### config.mk
export PLATFORM = asap7
export DESIGN_NAME = final_fpga_cpu_mult_seq
export DESIGN_NICKNAME = d
export VERILOG_FILES = /design/src/rtl/final_fpga_cpu_mult_seq.sv
export SDC_FILE = /design/constraint.sdc
export NUM_CORES = 2
export LEC_CHECK = 0
export ABC_AREA = 1
export BUFFER_PORTS_ARGS = -buffer_cell BUFx3_ASAP7_75t_R
export CORE_UTILIZATION = 40
export CORNER = TC
export CTS_CLUSTER_SIZE = 12
export DETAILED_ROUTE_END_ITERATION = 12
export PLACE_DENSITY = 0.56
export SYNTH_ARGS = -nofsm -noshare
export SYNTH_HDL_FRONTEND = slang
export SYNTH_SLANG_ARGS = --single-unit
export TNS_END_PERCENT = 50
### constraint.sdc
# times in ps, capacitances in fF
create_clock -name clk -period 1840 [get_ports clk]
set_clock_uncertainty 15 [all_clocks]
set_input_delay 92 -clock clk [delete_from_list [all_inputs] [get_ports clk]]
set_output_delay 92 -clock clk [all_outputs]
set_load 5 [all_outputs]
### src/rtl/final_fpga_cpu_mult_seq.sv
// -----------------------------------------------------------------------------
// final_fpga_cpu_mult_seq
//
// Iterative multiplier that sits beside the CPU ALU in the M stage. The full
// 2*DATA_W product of src1 x src2 is built from DATA_W x LANE_W partial
// products, one LANE_W slice of the multiplier per cycle. Signed modes are
// handled by multiplying magnitudes and applying the sign in a final FIX cycle.
//
// Ports:
//   clk      in   system clock
//   reset_n  in   asynchronous active-low reset
//   start    in   operation request, accepted only while idle
//   kill     in   abort the operation in flight (pipeline flush)
//   mode     in   00 MUL (low word), 01 MULXUU, 10 MULXSS, 11 MULXSU (high word)
//   src1     in   multiplicand, sampled on accept
//   src2     in   multiplier, sampled on accept
//   busy     out  high from the accept edge until the done edge
//   done     out  one-cycle pulse, result valid
//   result   out  selected product word, held until the next done
// -----------------------------------------------------------------------------
module final_fpga_cpu_mult_seq #(
  parameter int DATA_W = 32,  // must be an integer multiple of LANE_W
  parameter int LANE_W = 16
) (
  input  logic              clk,
  input  logic              reset_n,
  input  logic              start,
  input  logic              kill,
  input  logic [1:0]        mode,
  input  logic [DATA_W-1:0] src1,
  input  logic [DATA_W-1:0] src2,
  output logic              busy,
  output logic              done,
  output logic [DATA_W-1:0] result
);

  localparam int N_LANES = DATA_W / LANE_W;
  localparam int ACC_W   = 2 * DATA_W;
  localparam int PP_W    = DATA_W + LANE_W;
  localparam int CNT_W   = $clog2(N_LANES + 1);

  typedef enum logic [1:0] {
    S_IDLE = 2'd0,
    S_MUL  = 2'd1,
    S_FIX  = 2'd2
  } state_t;

  // Two's-complement magnitude of a signed operand. The most negative value
  // maps onto itself, which is exactly its magnitude when read as unsigned.
  function automatic logic [DATA_W-1:0] magnitude(input logic [DATA_W-1:0] v,
                                                  input logic              is_signed);
    if (is_signed && v[DATA_W-1]) begin
      return ~v + DATA_W'(1);
    end
    return v;
  endfunction

  // Apply the product sign over the full double-width accumulator.
  function automatic logic [ACC_W-1:0] apply_sign(input logic [ACC_W-1:0] v,
                                                  input logic             neg);
    return neg ? (~v + ACC_W'(1)) : v;
  endfunction

  state_t             state_q,  state_d;
  logic [ACC_W-1:0]   acc_q,    acc_d;
  logic [DATA_W-1:0]  mag1_q,   mag1_d;
  logic [DATA_W-1:0]  mag2_q,   mag2_d;
  logic [CNT_W-1:0]   lane_q,   lane_d;
  logic               neg_q,    neg_d;
  logic [1:0]         mode_q,   mode_d;
  logic [DATA_W-1:0]  result_q, result_d;
  logic               done_q,   done_d;

  logic               signed1;
  logic               signed2;
  logic [PP_W-1:0]    pp;
  logic [ACC_W-1:0]   pp_shifted;
  logic [ACC_W-1:0]   prod;
  logic               last_lane;

  // MULXSU treats only src1 as signed; MUL is sign-invariant in the low word.
  assign signed1 = mode[1];
  assign signed2 = (mode == 2'b10);

  // mag2_q is shifted down each MUL cycle, so its bottom slice is always the
  // current lane; the partial product is realigned by the lane index.
  assign pp         = {{LANE_W{1'b0}}, mag1_q} * {{DATA_W{1'b0}}, mag2_q[LANE_W-1:0]};
  assign pp_shifted = ACC_W'(pp) << (LANE_W * int'(lane_q));
  assign prod       = apply_sign(acc_q, neg_q);
  assign last_lane  = (lane_q == CNT_W'(N_LANES - 1));

  always_comb begin
    state_d  = state_q;
    acc_d    = acc_q;
    mag1_d   = mag1_q;
    mag2_d   = mag2_q;
    lane_d   = lane_q;
    neg_d    = neg_q;
    mode_d   = mode_q;
    result_d = result_q;
    done_d   = 1'b0;

    // kill wins over everything in flight, including FIX completion.
    if (kill && (state_q != S_IDLE)) begin
      state_d = S_IDLE;
    end else begin
      case (state_q)
        S_IDLE: begin
          if (start && !kill) begin
            mag1_d  = magnitude(src1, signed1);
            mag2_d  = magnitude(src2, signed2);
            neg_d   = (signed1 & src1[DATA_W-1]) ^ (signed2 & src2[DATA_W-1]);
            mode_d  = mode;
            acc_d   = '0;
            lane_d  = '0;
            state_d = S_MUL;
          end
        end
        S_MUL: begin
          acc_d  = acc_q + pp_shifted;
          mag2_d = mag2_q >> LANE_W;
          lane_d = lane_q + CNT_W'(1);
          if (last_lane) begin
            state_d = S_FIX;
          end
        end
        S_FIX: begin
          result_d = (mode_q == 2'b00) ? prod[DATA_W-1:0] : prod[ACC_W-1:DATA_W];
          done_d   = 1'b1;
          state_d  = S_IDLE;
        end
        default: begin
          state_d = S_IDLE;
        end
      endcase
    end
  end

  always_ff @(posedge clk or negedge reset_n) begin
    if (!reset_n) begin
      state_q  <= S_IDLE;
      acc_q    <= '0;
      mag1_q   <= '0;
      mag2_q   <= '0;
      lane_q   <= '0;
      neg_q    <= 1'b0;
      mode_q   <= 2'b00;
      result_q <= '0;
      done_q   <= 1'b0;
    end else begin
      state_q  <= state_d;
      acc_q    <= acc_d;
      mag1_q   <= mag1_d;
      mag2_q   <= mag2_d;
      lane_q   <= lane_d;
      neg_q    <= neg_d;
      mode_q   <= mode_d;
      result_q <= result_d;
      done_q   <= done_d;
    end
  end

  // busy drops on the same edge that raises done.
  assign busy   = (state_q != S_IDLE);
  assign done   = done_q;
  assign result = result_q;

endmodule

## After elaboration in Yosys (flattened, before gate mapping)

Cells that the tools add are included.

| cells by class | value |
|---|---|
| mux-type cells | 26 |
| reductions and logical operators | 13 |
| shift-type cells | 1 |
| equal/unequal tests | 7 |
| bitwise logic cells | 7 |
| multiply operators | 1 |
| add/subtract/negate cells | 5 |

Operators by type and width:

| kind | number |
|---|---|
| 2-to-1 mux 32 bit | 6 |
| 2-to-1 mux 64 bit | 2 |
| one-hot mux 64 bit (2 select lines) | 1 |
| adder 32 x 1 -> 32 bit, second input constant | 2 |
| adder 64 x 1 -> 64 bit, second input constant | 1 |
| adder 64 bit | 1 |
| NOT 32 bit | 2 |
| NOT 64 bit | 1 |
| one-hot mux 32 bit (2 select lines) | 1 |
| << shifter 48 x 6 -> 64 bit | 1 |
| multiplier 32 x 16 -> 48 bit | 1 |
| 2-to-1 mux 1 bit | 10 |
| 2-to-1 mux 2 bit | 4 |
| one-hot mux 2 bit (2 select lines) | 2 |
| inequality test 3 bit, second input constant | 2 |
| AND reduction 3 bit | 2 |
| == test 2 x 1 -> 1 bit, second input constant | 2 |
| == test 2 bit, second input constant | 2 |
| logical AND 1 bit | 4 |
| zero test 2 bit | 2 |
| AND reduction 2 bit | 2 |
| nonzero test 2 bit | 2 |
| adder 2 x 1 -> 2 bit, second input constant | 1 |
| AND 1 bit | 2 |
| 4 further kinds | 4 |

| storage, ports and cells | value |
|---|---|
| register bits after elaboration | 168 |
| logic and storage cells | 69 |
| input port bits | 70 |

## Depth between registers and ports, before layout

| logic depth | value |
|---|---|
| word-level depth | 9 |
| gate-level depth with buffers | 40 |

## Worst setup path before layout

OpenSTA, ideal clock, no wires.

| path | value |
|---|---|
| path type | register to register |
| start | register mag2_q[1] |
| end | register acc_q[52] |
| arrival | 1,039.9 ps |
| cell stages (with the launch flop) | 39 |
| period minus slack after synthesis | 1,078.7 ps |
| required time | 1,801.2 ps |
| setup slack | 761.3 ps |
| path through | DFFASRHQNx1 > BUFx2 > BUFx2 > NOR2x1 > FAx1 > INVx1 > FAx1 > INVx1 > FAx1 > INVx1 > FAx1 > INVx1 > FAx1 > INVx1 > FAx1 > XOR2x1 > AO21x1 > INVx1 > (+3 left out) > XNOR2x2 > NOR2x1 > AND2x2 > NOR2x1 > NAND2x1 > INVx1 > AOI21x1 > NOR2x1 > NOR2x1 > OAI21x1 > AOI21x1 > OAI21x1 > NAND2x2 > NOR2x1 > NOR2x1 > OAI21x1 > AND2x2 > OAI21x1 |

| between the ends | value |
|---|---|
| longest elaborated chain between the ends | 4 |

RTL lines:

| element | line | RTL |
|---|---|---|
| start: declaration | 67 | `logic [DATA_W-1:0] mag2_q, mag2_d;` |
| start signal: assignment | 154 | `mag2_q <= mag2_d;` |
| multiplier 32 x 16 -> 48 bit | 87 | `assign pp = {{LANE_W{1'b0}}, mag1_q} * {{DATA_W{1'b0}}, mag2_q[LANE_W-1:0]};` |
| << shifter 48 x 6 -> 64 bit | 88 | `assign pp_shifted = ACC_W'(pp) << (LANE_W * int'(lane_q));` |
| adder 64 bit | 120 | `acc_d = acc_q + pp_shifted;` |
| one-hot mux 64 bit (2 select lines) | 107 | `case (state_q)` |
| end signal: assignment | 142 | `acc_q <= '0;` |
| end signal: assignment | 152 | `acc_q <= acc_d;` |
| end: declaration | 65 | `logic [ACC_W-1:0] acc_q, acc_d;` |

No other way between the ends.
A chain may end at the register's enable or synchronous reset.

## Worst setup path after layout

| path | value |
|---|---|
| start | register mag2_q[1] |
| end | register acc_q[55] |

The elaborated chain is that of the path after synthesis.

==> results.md <==
* Vias in the first global route at 34,668
* Port Buf Inserts at 103
* TNS Setup at 0 ps
* CTS Buffer Depth at 2
* Post_cts resized at 0
* Worst hold path startpoint: src2[30]
* Endpoint, Worst Hold: mag2_q[30]$_DFFE_PN0P_
* Post-Synthesis Cells at about 4,800
* CP Launch Type: flip-flop
* Fin crit share at 68.18%
* Post-synthesis xor/xnor area fraction at 6.985%
* Antenna-violating nets left at 0
* FILL cells at 6,958
* Status: finished clean
* Via count at 37,427
* Top_reg_cell synth: DFFASRHQNx1
* Reg2reg path depth at 30
* CTS H-tree lvls at 4
* Worst-Skew Late Latency at 94 ps
* Most common cell in the netlist: INVx1
* CP Data Arrival Time at 1305 ps
* Post-CTS Setup Bufs at 0
* N_diodes at 0
* CTS buffer count at 17
* Ports at ~100
* CTS root buffer: BUFx8
* Layout cell share with drive strength beyond 1 at 15.75%
* RSZ-0062 raised after global routing: false
* Final nets at 5,383
* Combinational family with the most area after synthesis: simple AND/OR/NAND/NOR gates
* Post-synth top area share at between 10% and 20%
* Max stage delay on crit path at 159 ps
* Cts hold-fix bufs at 0
* Synth cell types at 48
* Post-synth ARST share at 100.0%
* Largest net degree at the start of global routing at 78
* CTS tree: built
* Hold Crit Depth at 3
* Die area at 0.001412 sq mm
* DR DRC count at 0
* Crit-path slowest cell: FAx1
* Avg Inst Size Synth at 0.1060 sq um
* Synth top cells by count: INVx1, NOR2x1, FAx1
* Slew @ Worst Pin at 249.2 ps
* Die Ht at 37.58 um
* Final Hold Fails at 0
* Clk sink count at roughly 170
* Initial cell density of the core at 40.29%
* First-pass GRT wire length at 19.68 mm
* Crit path max fanout at 25
* Slew Limit Fails at 0
* Pre-antenna DRT Iters at 4
* Final setup viols at 0
* Vias/cell at between 7 and 8
* Adder-Cell Fraction of Synth Area at between 15 and 20%
* Mapped Area at 506.4 sq um
* CP Class: flip-flop to flip-flop
* Yosys Warn Count at 1
* Fin crit period at approximately 1300 ps
* Top area cells in the synthesized netlist: FAx1, NOR2x1, DFFASRHQNx1
* Seq cells post-synth at 168
* Worst Path Required at 1890 ps
* RR Endpoint: acc_q[55]$_DFFE_PN0P_
* Gp weighted congestion at 0.6204
* Core ar. at 0.001257 sq mm
* Overflow after GRT at 0
* Flop2flop setup slack at 586 ps
* Post-synthesis simple-gate area fraction at roughly 29%
* Area leader, netlist: FAx1
* R2r startpoint: mag2_q[1]$_DFFE_PN0P_
* Max_cap viols at 0
* Clock edge transition at the registers on the reported setup and hold paths at between 15 and 20 ps
* Endpoint class of the critical path: flip-flop
* Avg WL per Cell at 2.468 um
* HPWL Detailed at around 11 mm
* Die Wd at 37.58 um
* Compound-cell area share of the yosys netlist at about 21%
* Gr usage total at 11.26%
* Sequential area share after synthesis at 12.58%
* Fmax at roughly 0.80 GHz
* Relative slew slack at 22.14%
* Drt total wl at 12.91 mm
* Synth-to-Final Area Change at 4.273%
* CP most frequent cell: FAx1
* Hold Path Class: input pin to flip-flop
* Cell Rows at ~130
* Initial DRC count at 632
## sequential cells by signal, summed over array words and instances (netlist names)
register,flops
result,32
mode_q,2
state_q,2
done,1
mag1_q,32
neg_q,1
mag2_q,32
acc_q,64
lane_q,2
## critical path: cells and delay by family (launching register included)
kind	cells	cell delay, ps
XOR/XNOR	3	146
AO/OA/AOI/OAI	10	230
adder cells (fa/ha/maj)	7	454
buffers and inverters	3	102
AND/OR/NAND/NOR	7	173
flip-flops	1	94
## cell families (layout without fill, tap and decap cells)
kind of cell | after synthesis | count (layout)
adders and majority gates | 430 | 430
xor gates and xnor gates | 220 | 220
AOI/OAI and AO/OA | 957 | 957
DFF | 168 | 168
and+or+nand+nor | 1595 | 1595
buffers and inverters | 1405 | 1365
other | 1 | 168
## final cells by class
class / instances / area, sq um / area share (%)
flip-flops and latches: 168 / 63.69 / 12.06
inverters: 1192 / 52.37 / 9.918
clock inverters: 13 / 2.741 / 0.5191
repair buffers: 141 / 12.42 / 2.353
well taps: 328 / 9.564 / 1.811
clock buffers: 19 / 5.584 / 1.058
multi-input cells: 3202 / 374.3 / 70.89
tie cells: 168 / 7.348 / 1.392
## placed cells by master (no fill, tap or decap), drive strengths merged, types with 6 or more instances in the layout
| cell | synthesis | final |
|---|---|---|
| AO21 | 254 | 254 |
| MAJ | 7 | 7 |
| NAND3 | 42 | 42 |
| AO22 | 15 | 15 |
| OR4 | 6 | 6 |
| DFFASRHQN | 168 | 168 |
| NAND2 | 332 | 332 |
| OR3 | 40 | 40 |
| OAI22 | 24 | 24 |
| AOI22 | 21 | 21 |
| AND3 | 87 | 87 |
| AOI21 | 213 | 213 |
| XNOR2 | 29 | 29 |
| AND2 | 199 | 199 |
| CKINVDC | 0 | 6 |
| OA21 | 96 | 96 |
| OAI21 | 273 | 273 |
| XOR2 | 191 | 191 |
| AO32 | 49 | 49 |
| AND4 | 23 | 23 |
| INV | 1192 | 1199 |
| TIEHI | 1 | 168 |
| NOR2 | 815 | 815 |
| FA | 423 | 423 |
| OR2 | 24 | 24 |
| NOR3 | 15 | 15 |
| AND5 | 10 | 10 |
| BUF | 213 | 160 |
## how the worst max path moves through the flow
stage | from | end | slack (ps) | cells past startpoint
floorplan | mag2_q[1]$_DFFE_PN0P_ | acc_q[52]$_DFFE_PN0P_ | 761 | 38
global placement | mag2_q[1]$_DFFE_PN0P_ | acc_q[52]$_DFFE_PN0P_ | 604 | 36
detailed placement | mag2_q[1]$_DFFE_PN0P_ | acc_q[55]$_DFFE_PN0P_ | 590 | 30
CTS | mag2_q[1]$_DFFE_PN0P_ | acc_q[55]$_DFFE_PN0P_ | 591 | 30
global route | mag2_q[1]$_DFFE_PN0P_ | acc_q[55]$_DFFE_PN0P_ | 525 | 30
finish | mag2_q[1]$_DFFE_PN0P_ | acc_q[55]$_DFFE_PN0P_ | 586 | 30
## per-layer routing
metal / share of wire (%) / GRT usage [%] / wire length, um / up-vias
M3: 52 / 24.14 / 6739 / 1974
M1: - / - / - / 13566
M5: 1.8 / 1.775 / 237 / 2
M6: 0.023 / 0 / 3 / 0
M4: 8.2 / 2.174 / 1060 / 154
M2: 38 / 26.40 / 4868 / 21731
M7: 0 / 0 / 0 / -
## stage by stage
step	utilization [%]	area, sq um	setup slack, ps	std cells	hold slack [ps]
floorplan	-	513.7	761.3	4943	39.76
global placement	41.35	519.7	604.3	5199	41.95
detailed placement	41.35	519.7	589.6	5199	42.29
CTS	42.01	528.0	590.6	5231	0.1738
global route	42.01	528.0	525.0	5231	1.588
finish	42.01	528.0	585.5	5231	6.668
Power is not shown: default switching activity piles up to over one toggle a cycle in this logic, so the estimate is an artifact.
